$ cat config.mk
export PLATFORM = asap7
export DESIGN_NAME = conv_engine_param
export DESIGN_NICKNAME = d
export VERILOG_FILES = /design/src/rtl/conv_engine_param.sv
export SDC_FILE = /design/constraint.sdc
export NUM_CORES = 2
export LEC_CHECK = 0
export BUFFER_PORTS_ARGS = -buffer_cell BUFx2_ASAP7_75t_R
export CAP_MARGIN = 20
export CORE_UTILIZATION = 48
export CORNER = WC
export CTS_CLUSTER_SIZE = 20
export DETAILED_ROUTE_END_ITERATION = 12
export GPL_TIMING_DRIVEN = 1
export PLACE_DENSITY = 0.67
export SYNTH_ARGS = -nofsm -noshare
export SYNTH_HDL_FRONTEND = slang
export SYNTH_SLANG_ARGS = --single-unit
$ cat constraint.sdc
# times in ps, capacitances in fF
create_clock -name clk -period 6960 [get_ports clk]
set_input_delay 1392 -clock clk [delete_from_list [all_inputs] [get_ports clk]]
set_output_delay 1392 -clock clk [all_outputs]
set_load 1 [all_outputs]
$ cat src/rtl/conv_engine_param.sv
// conv_engine_param: self-sequenced K x K stride-1 valid convolution over an
// N x N image held in a shared word-addressed memory. A single multiply-
// accumulate is performed per cycle. Results are shifted, saturated to DW
// bits and packed EPW per memory word before being written back.
module conv_engine_param #(
    parameter int DW    = 8,
    parameter int MW    = 32,
    parameter int K     = 4,
    parameter int N     = 16,
    parameter int AW    = 7,
    parameter int SHIFT = 4,
    parameter int ACCW  = 2*DW + $clog2(K*K)
) (
    input  logic          clk,
    input  logic          rst,
    input  logic          start,
    input  logic          signed_mode,
    input  logic [AW-1:0] filt_base,
    input  logic [AW-1:0] in_base,
    input  logic [AW-1:0] out_base,
    input  logic [MW-1:0] mem_rdata,
    output logic [AW-1:0] mem_addr,
    output logic          mem_re,
    output logic          mem_we,
    output logic [MW-1:0] mem_wdata,
    output logic          busy,
    output logic          done
);

    localparam int EPW = MW / DW;           // elements per memory word
    localparam int FW  = (K * K) / EPW;     // filter words
    localparam int RW  = N / EPW;           // words per image row
    localparam int M   = N - K + 1;         // output dimension
    localparam int KIW = (K > 1) ? $clog2(K) : 1;
    localparam int NIW = (N > 1) ? $clog2(N) : 1;
    localparam int CW  = $clog2(K*K + N + M*M + 2) + 1;

    typedef enum logic [2:0] {
        S_IDLE, S_LOAD_F, S_LOAD_ROW, S_CALC, S_FIN, S_WRITE, S_DONE
    } state_t;

    state_t state_q, state_d;

    // Job parameters latched at start
    logic          smode_q;
    logic [AW-1:0] filt_base_q;
    logic [AW-1:0] out_base_q;
    logic [AW-1:0] row_addr_q;     // base address of the next image row to load

    // Load sequencing and read-return tracking
    logic [CW-1:0] rd_cnt_q;
    logic          rd_pend_q;
    logic          rd_filt_q;
    logic [CW-1:0] rd_idx_q;
    logic [CW-1:0] ld_row_q;       // image rows loaded so far in this job

    // Compute position
    logic [KIW-1:0] ti_q, tj_q;
    logic [NIW-1:0] col_q;
    logic [CW-1:0]  row_q;
    logic [CW-1:0]  lane_q;
    logic [CW-1:0]  word_q;
    logic [ACCW-1:0] acc_q;
    logic [MW-1:0]  pack_q;

    logic [DW-1:0] filt_q [K][K];
    logic [DW-1:0] win_q  [K][N];

    // Derived control
    logic ld_f_end, ld_r_end, tap_first, tap_last, col_last, out_last, need_wr, adv;

    assign ld_f_end  = (state_q == S_LOAD_F)   && (rd_cnt_q == CW'(FW));
    assign ld_r_end  = (state_q == S_LOAD_ROW) && (rd_cnt_q == CW'(RW));
    assign tap_first = (ti_q == '0) && (tj_q == '0);
    assign tap_last  = (ti_q == KIW'(K-1)) && (tj_q == KIW'(K-1));
    assign col_last  = (col_q == NIW'(M-1));
    assign out_last  = col_last && (row_q == CW'(M-1));
    assign need_wr   = (lane_q == CW'(EPW-1)) || out_last;
    assign adv       = ((state_q == S_FIN) && !need_wr) || (state_q == S_WRITE);

    // MAC operand selection and extension to accumulator width
    logic [NIW-1:0]  wc;
    logic [DW-1:0]   f_el, x_el;
    logic [ACCW-1:0] f_ext, x_ext, prod;

    assign wc    = col_q + NIW'(tj_q);
    assign f_el  = filt_q[ti_q][tj_q];
    assign x_el  = win_q[ti_q][wc];
    assign f_ext = smode_q ? {{(ACCW-DW){f_el[DW-1]}}, f_el} : {{(ACCW-DW){1'b0}}, f_el};
    assign x_ext = smode_q ? {{(ACCW-DW){x_el[DW-1]}}, x_el} : {{(ACCW-DW){1'b0}}, x_el};
    assign prod  = f_ext * x_ext;

    // Shift kept in separate assigns so the signed shift stays arithmetic
    logic signed [ACCW-1:0] sh_s;
    logic        [ACCW-1:0] sh_u;
    logic        [DW-1:0]   res;

    assign sh_s = $signed(acc_q) >>> SHIFT;
    assign sh_u = acc_q >> SHIFT;

    // Saturate the shifted accumulator to the DW-bit output range
    always_comb begin
        res = '0;
        if (smode_q) begin
            if ((&sh_s[ACCW-1:DW-1]) || !(|sh_s[ACCW-1:DW-1]))
                res = sh_s[DW-1:0];
            else if (sh_s[ACCW-1])
                res = {1'b1, {(DW-1){1'b0}}};
            else
                res = {1'b0, {(DW-1){1'b1}}};
        end else begin
            if (|sh_u[ACCW-1:DW])
                res = '1;
            else
                res = sh_u[DW-1:0];
        end
    end

    // FSM state register
    always_ff @(posedge clk or negedge rst) begin
        if (!rst) state_q <= S_IDLE;
        else      state_q <= state_d;
    end

    // FSM next-state logic
    always_comb begin
        state_d = state_q;
        case (state_q)
            S_IDLE:     if (start) state_d = S_LOAD_F;
            S_LOAD_F:   if (ld_f_end) state_d = S_LOAD_ROW;
            S_LOAD_ROW: if (ld_r_end) state_d = (ld_row_q < CW'(K-1)) ? S_LOAD_ROW : S_CALC;
            S_CALC:     if (tap_last) state_d = S_FIN;
            S_FIN: begin
                if (need_wr)       state_d = S_WRITE;
                else if (col_last) state_d = S_LOAD_ROW;
                else               state_d = S_CALC;
            end
            S_WRITE: begin
                if (out_last)      state_d = S_DONE;
                else if (col_last) state_d = S_LOAD_ROW;
                else               state_d = S_CALC;
            end
            S_DONE:  state_d = S_IDLE;
            default: state_d = S_IDLE;
        endcase
    end

    // FSM outputs; all derive from registered state so reset clears them at once
    always_comb begin
        mem_re    = ((state_q == S_LOAD_F)   && (rd_cnt_q < CW'(FW))) ||
                    ((state_q == S_LOAD_ROW) && (rd_cnt_q < CW'(RW)));
        mem_we    = (state_q == S_WRITE);
        mem_wdata = (state_q == S_WRITE) ? pack_q : '0;
        mem_addr  = '0;
        if (state_q == S_LOAD_F && mem_re)
            mem_addr = filt_base_q + AW'(rd_cnt_q);
        else if (state_q == S_LOAD_ROW && mem_re)
            mem_addr = row_addr_q + AW'(rd_cnt_q);
        else if (state_q == S_WRITE)
            mem_addr = out_base_q + AW'(word_q);
        busy = (state_q != S_IDLE);
        done = (state_q == S_DONE);
    end

    // Remember which element slot the in-flight read will fill
    always_ff @(posedge clk or negedge rst) begin
        if (!rst) begin
            rd_pend_q <= 1'b0;
            rd_filt_q <= 1'b0;
            rd_idx_q  <= '0;
        end else begin
            rd_pend_q <= mem_re;
            rd_filt_q <= (state_q == S_LOAD_F);
            rd_idx_q  <= rd_cnt_q;
        end
    end

    // Filter registers, filled from returning filter words
    always_ff @(posedge clk or negedge rst) begin
        if (!rst) begin
            for (int i = 0; i < K; i++)
                for (int j = 0; j < K; j++)
                    filt_q[i][j] <= '0;
        end else if (rd_pend_q && rd_filt_q) begin
            for (int i = 0; i < K; i++)
                for (int j = 0; j < K; j++)
                    if (rd_idx_q == CW'((i*K + j) / EPW))
                        filt_q[i][j] <= mem_rdata[DW*((i*K + j) % EPW) +: DW];
        end
    end

    // Line buffer: shift up on row-load entry, new row lands in the bottom row
    always_ff @(posedge clk or negedge rst) begin
        if (!rst) begin
            for (int i = 0; i < K; i++)
                for (int n = 0; n < N; n++)
                    win_q[i][n] <= '0;
        end else begin
            if (state_q == S_LOAD_ROW && rd_cnt_q == '0)
                for (int i = 0; i < K-1; i++)
                    win_q[i] <= win_q[i+1];
            if (rd_pend_q && !rd_filt_q)
                for (int n = 0; n < N; n++)
                    if (rd_idx_q == CW'(n / EPW))
                        win_q[K-1][n] <= mem_rdata[DW*(n % EPW) +: DW];
        end
    end

    // Job sequencing counters, accumulator and output packing
    always_ff @(posedge clk or negedge rst) begin
        if (!rst) begin
            smode_q     <= 1'b0;
            filt_base_q <= '0;
            out_base_q  <= '0;
            row_addr_q  <= '0;
            rd_cnt_q    <= '0;
            ld_row_q    <= '0;
            ti_q        <= '0;
            tj_q        <= '0;
            col_q       <= '0;
            row_q       <= '0;
            lane_q      <= '0;
            word_q      <= '0;
            acc_q       <= '0;
            pack_q      <= '0;
        end else begin
            if (state_q == S_IDLE && start) begin
                smode_q     <= signed_mode;
                filt_base_q <= filt_base;
                row_addr_q  <= in_base;
                out_base_q  <= out_base;
                ld_row_q    <= '0;
                ti_q        <= '0;
                tj_q        <= '0;
                col_q       <= '0;
                row_q       <= '0;
                lane_q      <= '0;
                word_q      <= '0;
                acc_q       <= '0;
                pack_q      <= '0;
            end

            if ((state_q == S_LOAD_F && !ld_f_end) || (state_q == S_LOAD_ROW && !ld_r_end))
                rd_cnt_q <= rd_cnt_q + CW'(1);
            else
                rd_cnt_q <= '0;

            if (ld_r_end) begin
                ld_row_q   <= ld_row_q + CW'(1);
                row_addr_q <= row_addr_q + AW'(RW);
            end

            if (state_q == S_CALC) begin
                acc_q <= tap_first ? prod : (acc_q + prod);
                if (tj_q == KIW'(K-1)) begin
                    tj_q <= '0;
                    ti_q <= (ti_q == KIW'(K-1)) ? '0 : (ti_q + KIW'(1));
                end else begin
                    tj_q <= tj_q + KIW'(1);
                end
            end

            if (state_q == S_FIN)
                for (int p = 0; p < EPW; p++)
                    if (lane_q == CW'(p))
                        pack_q[DW*p +: DW] <= res;

            if (state_q == S_WRITE) begin
                pack_q <= '0;
                word_q <= word_q + CW'(1);
            end

            if (adv) begin
                lane_q <= (lane_q == CW'(EPW-1)) ? '0 : (lane_q + CW'(1));
                if (col_last) begin
                    col_q <= '0;
                    row_q <= row_q + CW'(1);
                end else begin
                    col_q <= col_q + NIW'(1);
                end
            end
        end
    end

endmodule

-- Word level (Yosys, flattened, before mapping)
Cells that the tools add are included.
- add/sub/neg operators: 14
- multiply operators: 1
- order comparisons: 5
- eq/ne operators: 21
- muxes and demuxes: 62
- bitwise gates (word level): 3
- reductions and logical operators: 49
- operator list (operator ; number):
    $bmux W128 S2 ; 1
    $mux W128 ; 2
    $mux W32 ; 6
    $mux W20 ; 5
    $mux W8 ; 12
    $mux W9 ; 9
    $bmux W32 S2 ; 1
    $add A9 B1 Y9 const B ; 5
    $eq A9 B2 Y1 const B ; 4
    $mux W7 ; 5
    $bmux W8 S4 ; 1
    $logic_not A9 Y1 ; 3
    $add A7 B7 Y7 ; 3
    $add A20 B20 Y20 ; 1
    $mul A20 B20 Y20 ; 1
    $eq A9 B1 Y1 const B ; 2
    $mux W3 ; 6
    $pmux W3 S6 ; 1
    $bmux W8 S2 ; 1
    $logic_and A1 B1 Y1 ; 16
    $reduce_and A2 Y1 ; 8
    $mux W2 ; 7
    $mux W4 ; 3
    $eq A3 B3 Y1 const B ; 3
    other kinds (28) ; 49
- bits in registers: 781
- bits of input ports: 57
- output and inout bits: 43

-- Depth between registers and ports, before layout
- word-level depth: 12
- mapped depth: 45
- gate-level depth less buffers: 39

-- Worst setup path after synthesis
Ideal clock, no wire load.
- path type: register to register
- start point: reg ti_q[0]
- end point: reg acc_q[19]
- arrival time: 2271.8 ps
- slack: 4652.4 ps
- cell stages (with the launch flop): 44
- path buffers: 10
- cell sequence: DFFASRHQNx1 -> BUFx6f -> BUFx12f -> BUFx3 -> BUFx3 -> BUFx2 -> BUFx2 -> BUFx2 -> BUFx2 -> BUFx2 -> OA211x2 -> INVx1 -> OA21x2 -> AO21x1 -> AO21x1 -> OA21x2 -> NAND2x1 -> OA21x2 -> (+8 left out) -> XNOR2x2 -> XNOR2x2 -> XNOR2x2 -> XNOR2x2 -> XNOR2x2 -> XNOR2x2 -> XNOR2x2 -> FAx1 -> XNOR2x2 -> AND2x2 -> AO21x1 -> OR3x1 -> XNOR2x2 -> NAND2x1 -> OR3x1 -> OAI21x1 -> OR3x1 -> AO221x1
- word-level cells in the longest chain between the ends: 12
- ends and longest elaborated chain (item ; RTL line ; text):
    from (decl) ; 58 ; logic [KIW-1:0] ti_q, tj_q;
    from (signal assigned) ; 257 ; ti_q <= (ti_q == KIW'(K-1)) ? '0 : (ti_q + KIW'(1));
    $not A2 Y3 (not written as such) ; 87, 88 ;
    $bmux W128 S2 / $bmux W32 S2 (equally long branches) ; 88, 87 ;
    $mux W128 (not written as such) / $mux W32 (equally long branches) (2 in series) ; 88, 87 ;
    $bmux W8 S4 / $bmux W8 S2 (equally long branches) ; 88, 87 ;
    $mux W8 (on tied branches) (2 in series) ; 88, 87 ;
    $mux W20 (on tied branches) ; 90, 89 ;
    $mul A20 B20 Y20 ; 91 ; assign prod = f_ext * x_ext;
    $add A20 B20 Y20 ; 254 ; acc_q <= tap_first ? prod : (acc_q + prod);
    $mux W20 (*) ; 254 ;
    $mux W20 (*) ; 253 ; if (state_q == S_CALC) begin
    to (signal assigned) ; 254 ;
    to (decl) ; 63 ; logic [ACCW-1:0] acc_q;
Every way passes the cells marked *; elsewhere a longest branch is shown, timed or not. The select of a mux whose other input is x is not followed.
A chain may end at the register's enable or synchronous reset.

-- Final worst setup path
Same ends and word-level chain as after synthesis.

==> flow_summary_export.csv <==
group,metric,value,unit
run_status,status,"finished with violations",
run_status,violations,"max-slew violations",
floorplanning,core_area,1411,sq um
critical_path,r2r-end,"acc_q[19]",
placement,place_area,712.4,sq um
clock_network,cts_root_buf,"BUFx8",
critical_path,crit_slowest_cell,"FAx1",
placement,io_buffers,99,
sta,fin_crit_sh,0.3595,
critical_path,rrSetupSlack,4458,ps
sta,rsz0062_at_grt,"no",
critical_path,cp_common_cell,"XNOR2x2",
synth,avgSynthCellArea,0.1419,sq um
route,wl_m3,7.265,mm
cells_and_area,final_nets,5609,
route,routed_via_density,7.803,
global_routing,gr-usage-all-layers,0.1088,
critical_path,crit_required,7071,ps
placement,place_congestion,0.5685,
clock_network,numCtsBuffers,47,
clock_network,cts_tree,"done",
route,wl_per_cell,2.483,microns
placement,dp_slack,4468,ps
global_routing,grt_overflow,0,
route,drt_iter0_markers,1286,
sta,hold_viol,0,
synth,synth_async_sr_flop_share,1.000,
route,route.m4.wl,1.438,mm
floorplanning,initial_utilization,0.4818,
cells_and_area,fill_cells,7299,
route,drtPass1Iterations,4,
power,pwr_density_cell,203.9,nW/um^2
route,wl,14.45,mm
route,drc,0,
power,power.total,0.0001489,W
power,p_leak,8889,nW
floorplanning,die_area,1570,sq um
clock_network,post-cts-setup-buffers,0,
critical_path,path_buf_inv,3,
sta,slew_headroom,-0.03583,
power,internal_power,0.00009887,W
power,power_frac_seq,0.391,
synth,syn_inst,4791,
critical_path,crit_arrival,2613,ps
cells_and_area,drive_gt1_frac,0.2466,
cells_and_area,multi_input_area,339.9,sq um
global_routing,grt_max_degree,89,
clock_network,hold_buffers,0,
sta,fin_skew,18.02,ps
sta,period_needed,2502,ps
route,drt-m2-wl,5.441,mm
power,ir_drop,0.1562,mV
power,clkPwrFrac,0.524,
global_routing,grt_pass1_wl,22.30,mm
critical_path,path_delay_family,"XOR/XNOR gates",
critical_path,crit_cells,37,
floorplanning,boundaryPins,100,
sta,tightest_slew,331.5,ps
clock_network,cts.clk_slew.worst_paths,23,ps
hold_path,hold_end,"win_q[260]",
floorplanning,die_height,39.63,microns
synth,yosysSeqAreaShare,0.4345,
hold_path,holdPathStages,1,
route,antenna_left,0,
synth,syn-cell-area,679.7,sq um
critical_path,cp-start-kind,"flop",
clock_network,clk_latency,151,ps
global_routing,grt_pass1_vias,39990,
critical_path,critPathMaxStageDelay,172,ps
critical_path,r2r_cells,37,
cells_and_area,antenna_cells,0,
power,p_sw_frac,0.2765,
sta,finalSetupViolCount,0,
sta,drv_slew,39,
floorplanning,die_w,39.63,microns
critical_path,critPathCaptureType,"flop",
synth,ys_seq_elements,779,
clock_network,cts.path.max_buffers,3,
critical_path,crit_fanout,86,
run,cap_violations,0,
synth,synth-main-ff-cell,"DFFASRHQNx1",
placement,hpwl,9.278,mm
sta,fin_ws,4458,ps
cells_and_area,post-route-cell-area,730.6,sq um
clock_network,cts_sinks,779,
hold_path,hold_path.startpoint,"win_q[132]",
floorplanning,row_count,139,
power,power.switching,0.00004119,W
synth,post_synth_num_cell_types,49,
critical_path,rr_startpoint,"ti_q[0]",
power,p_comb_frac,0.086,
synth,synth_warnings,1,
clock_network,h-tree-depth,2,
critical_path,path_class,"reg -> reg",
cells_and_area,seqCellArea,295.3,sq um
hold_path,hold_class,"reg -> reg",
route,vias,45400,
sta,fmax,0.3996,GHz
cells_and_area,area_growth,7.491,%
sta,fin_tns_setup,0,ps
cells_and_area,final_util,0.5179,
clock_network,cts_resized,0,
==> state kept, by name, indices dropped and copies added (netlist names), 2 cells and up <==
| name | cells |
|---|---|
| ti_q | 2 |
| pack_q | 32 |
| lane_q | 9 |
| rd_cnt_q | 9 |
| filt_base_q | 7 |
| ld_row_q | 9 |
| word_q | 7 |
| out_base_q | 7 |
| filt_q | 128 |
| tj_q | 2 |
| col_q | 4 |
| acc_q | 20 |
| row_q | 9 |
| win_q | 512 |
| rd_idx_q | 9 |
| state_q | 3 |
| row_addr_q | 7 |
==> stage by stage <==
| step | hold slack, ps | std cells |
|---|---|---|
| global placement | 86.63 | 5744 |
| CTS | 75.41 | 5819 |
| detailed placement | 87.01 | 5744 |
| global route | 79.71 | 5819 |
| floorplan | 80.61 | 5569 |
| finish | 72.04 | 5819 |
==> layout make-up <==
| cell class | count | area share |
|---|---|---|
| multi-input cells | 3246 | 0.4653 |
| flip-flops and latches | 779 | 0.4042 |
| tie cells | 779 | 0.04664 |
| inverters | 426 | 0.02568 |
| clock buffers | 70 | 0.02423 |
| repair buffers | 166 | 0.01948 |
| well taps | 348 | 0.01389 |
| clock inverters | 5 | 0.0006187 |
==> worst max-delay path by stage <==
stage / startpoint / slack [ps] / endpoint
after floorplan: ti_q[0] / 4652 / acc_q[19]
after global placement: ti_q[0] / 4504 / acc_q[19]
after detailed placement: ti_q[0] / 4468 / acc_q[19]
after CTS: ti_q[0] / 4468 / acc_q[19]
after global routing: ti_q[0] / 4372 / acc_q[19]
final: ti_q[0] / 4458 / acc_q[19]
==> power by group through the flow <==
stage / Clock [W] / Sequential, W / Combinational, W
4_1_cts: 0.0000787 / 0.0000582 / 0.0000127
3_3_place_gp: 0 / 0.0000595 / 0.0000127
5_1_grt: 0.0000818 / 0.0000581 / 0.0000133
2_1_floorplan: 0 / 0.0000595 / 0.00000973
6_report: 0.0000780 / 0.0000582 / 0.0000128
3_5_place_dp: 0 / 0.0000595 / 0.0000127
==> layer usage <==
layer | track usage | vias to the layer above | part of all wire
M1 | - | 16270 | -
M2 | 0.2774 | 26400 | 0.38
M3 | 0.2236 | 2531 | 0.50
M4 | 0.01568 | 200 | 0.10
M5 | 0.01652 | 4 | 0.021
M6 | 0 | 0 | 0.000069
M7 | 0 | - | 0
==> synth_stat cells, types with 51 or more instances <==
library cell | count | share of area
DFFASRHQNx1 | 779 | 0.43
NAND2x1 | 490 | 0.063
AO21x1 | 431 | 0.055
INVx1 | 424 | 0.027
NOR2x1 | 354 | 0.046
AND2x2 | 323 | 0.042
BUFx2 | 313 | 0.034
OA21x2 | 292 | 0.044
OA211x2 | 225 | 0.039
AOI21x1 | 190 | 0.033
OR3x1 | 167 | 0.021
AND3x1 | 140 | 0.018
FAx1 | 107 | 0.032
XNOR2x2 | 107 | 0.025
OAI21x1 | 76 | 0.013
AO221x1 | 59 | 0.013
XOR2x2 | 51 | 0.012
==> cells by family after synthesis <==
group	Yosys count	share of synthesized area
AOI/OAI and AO/OA	1364	0.2174
xor gates and xnor gates	159	0.03754
and+or+nand+nor	1584	0.2068
other	1	0.00006436
adders and majority gates	139	0.03831
buffers and inverters	765	0.06543
DFF	779	0.4345
==> placed cells by master, fill, tap and decap left out, drive strengths merged, types with 190 or more instances in the layout <==
cell type,Yosys,routed
DFFASRHQN,779,779
TIEHI,1,779
NAND2,490,490
AO21,431,431
INV,426,431
NOR2,355,355
AND2,324,324
OA21,292,292
BUF,339,236
OA211,225,225
AOI21,190,190
Power figures use the tool's default switching activity.
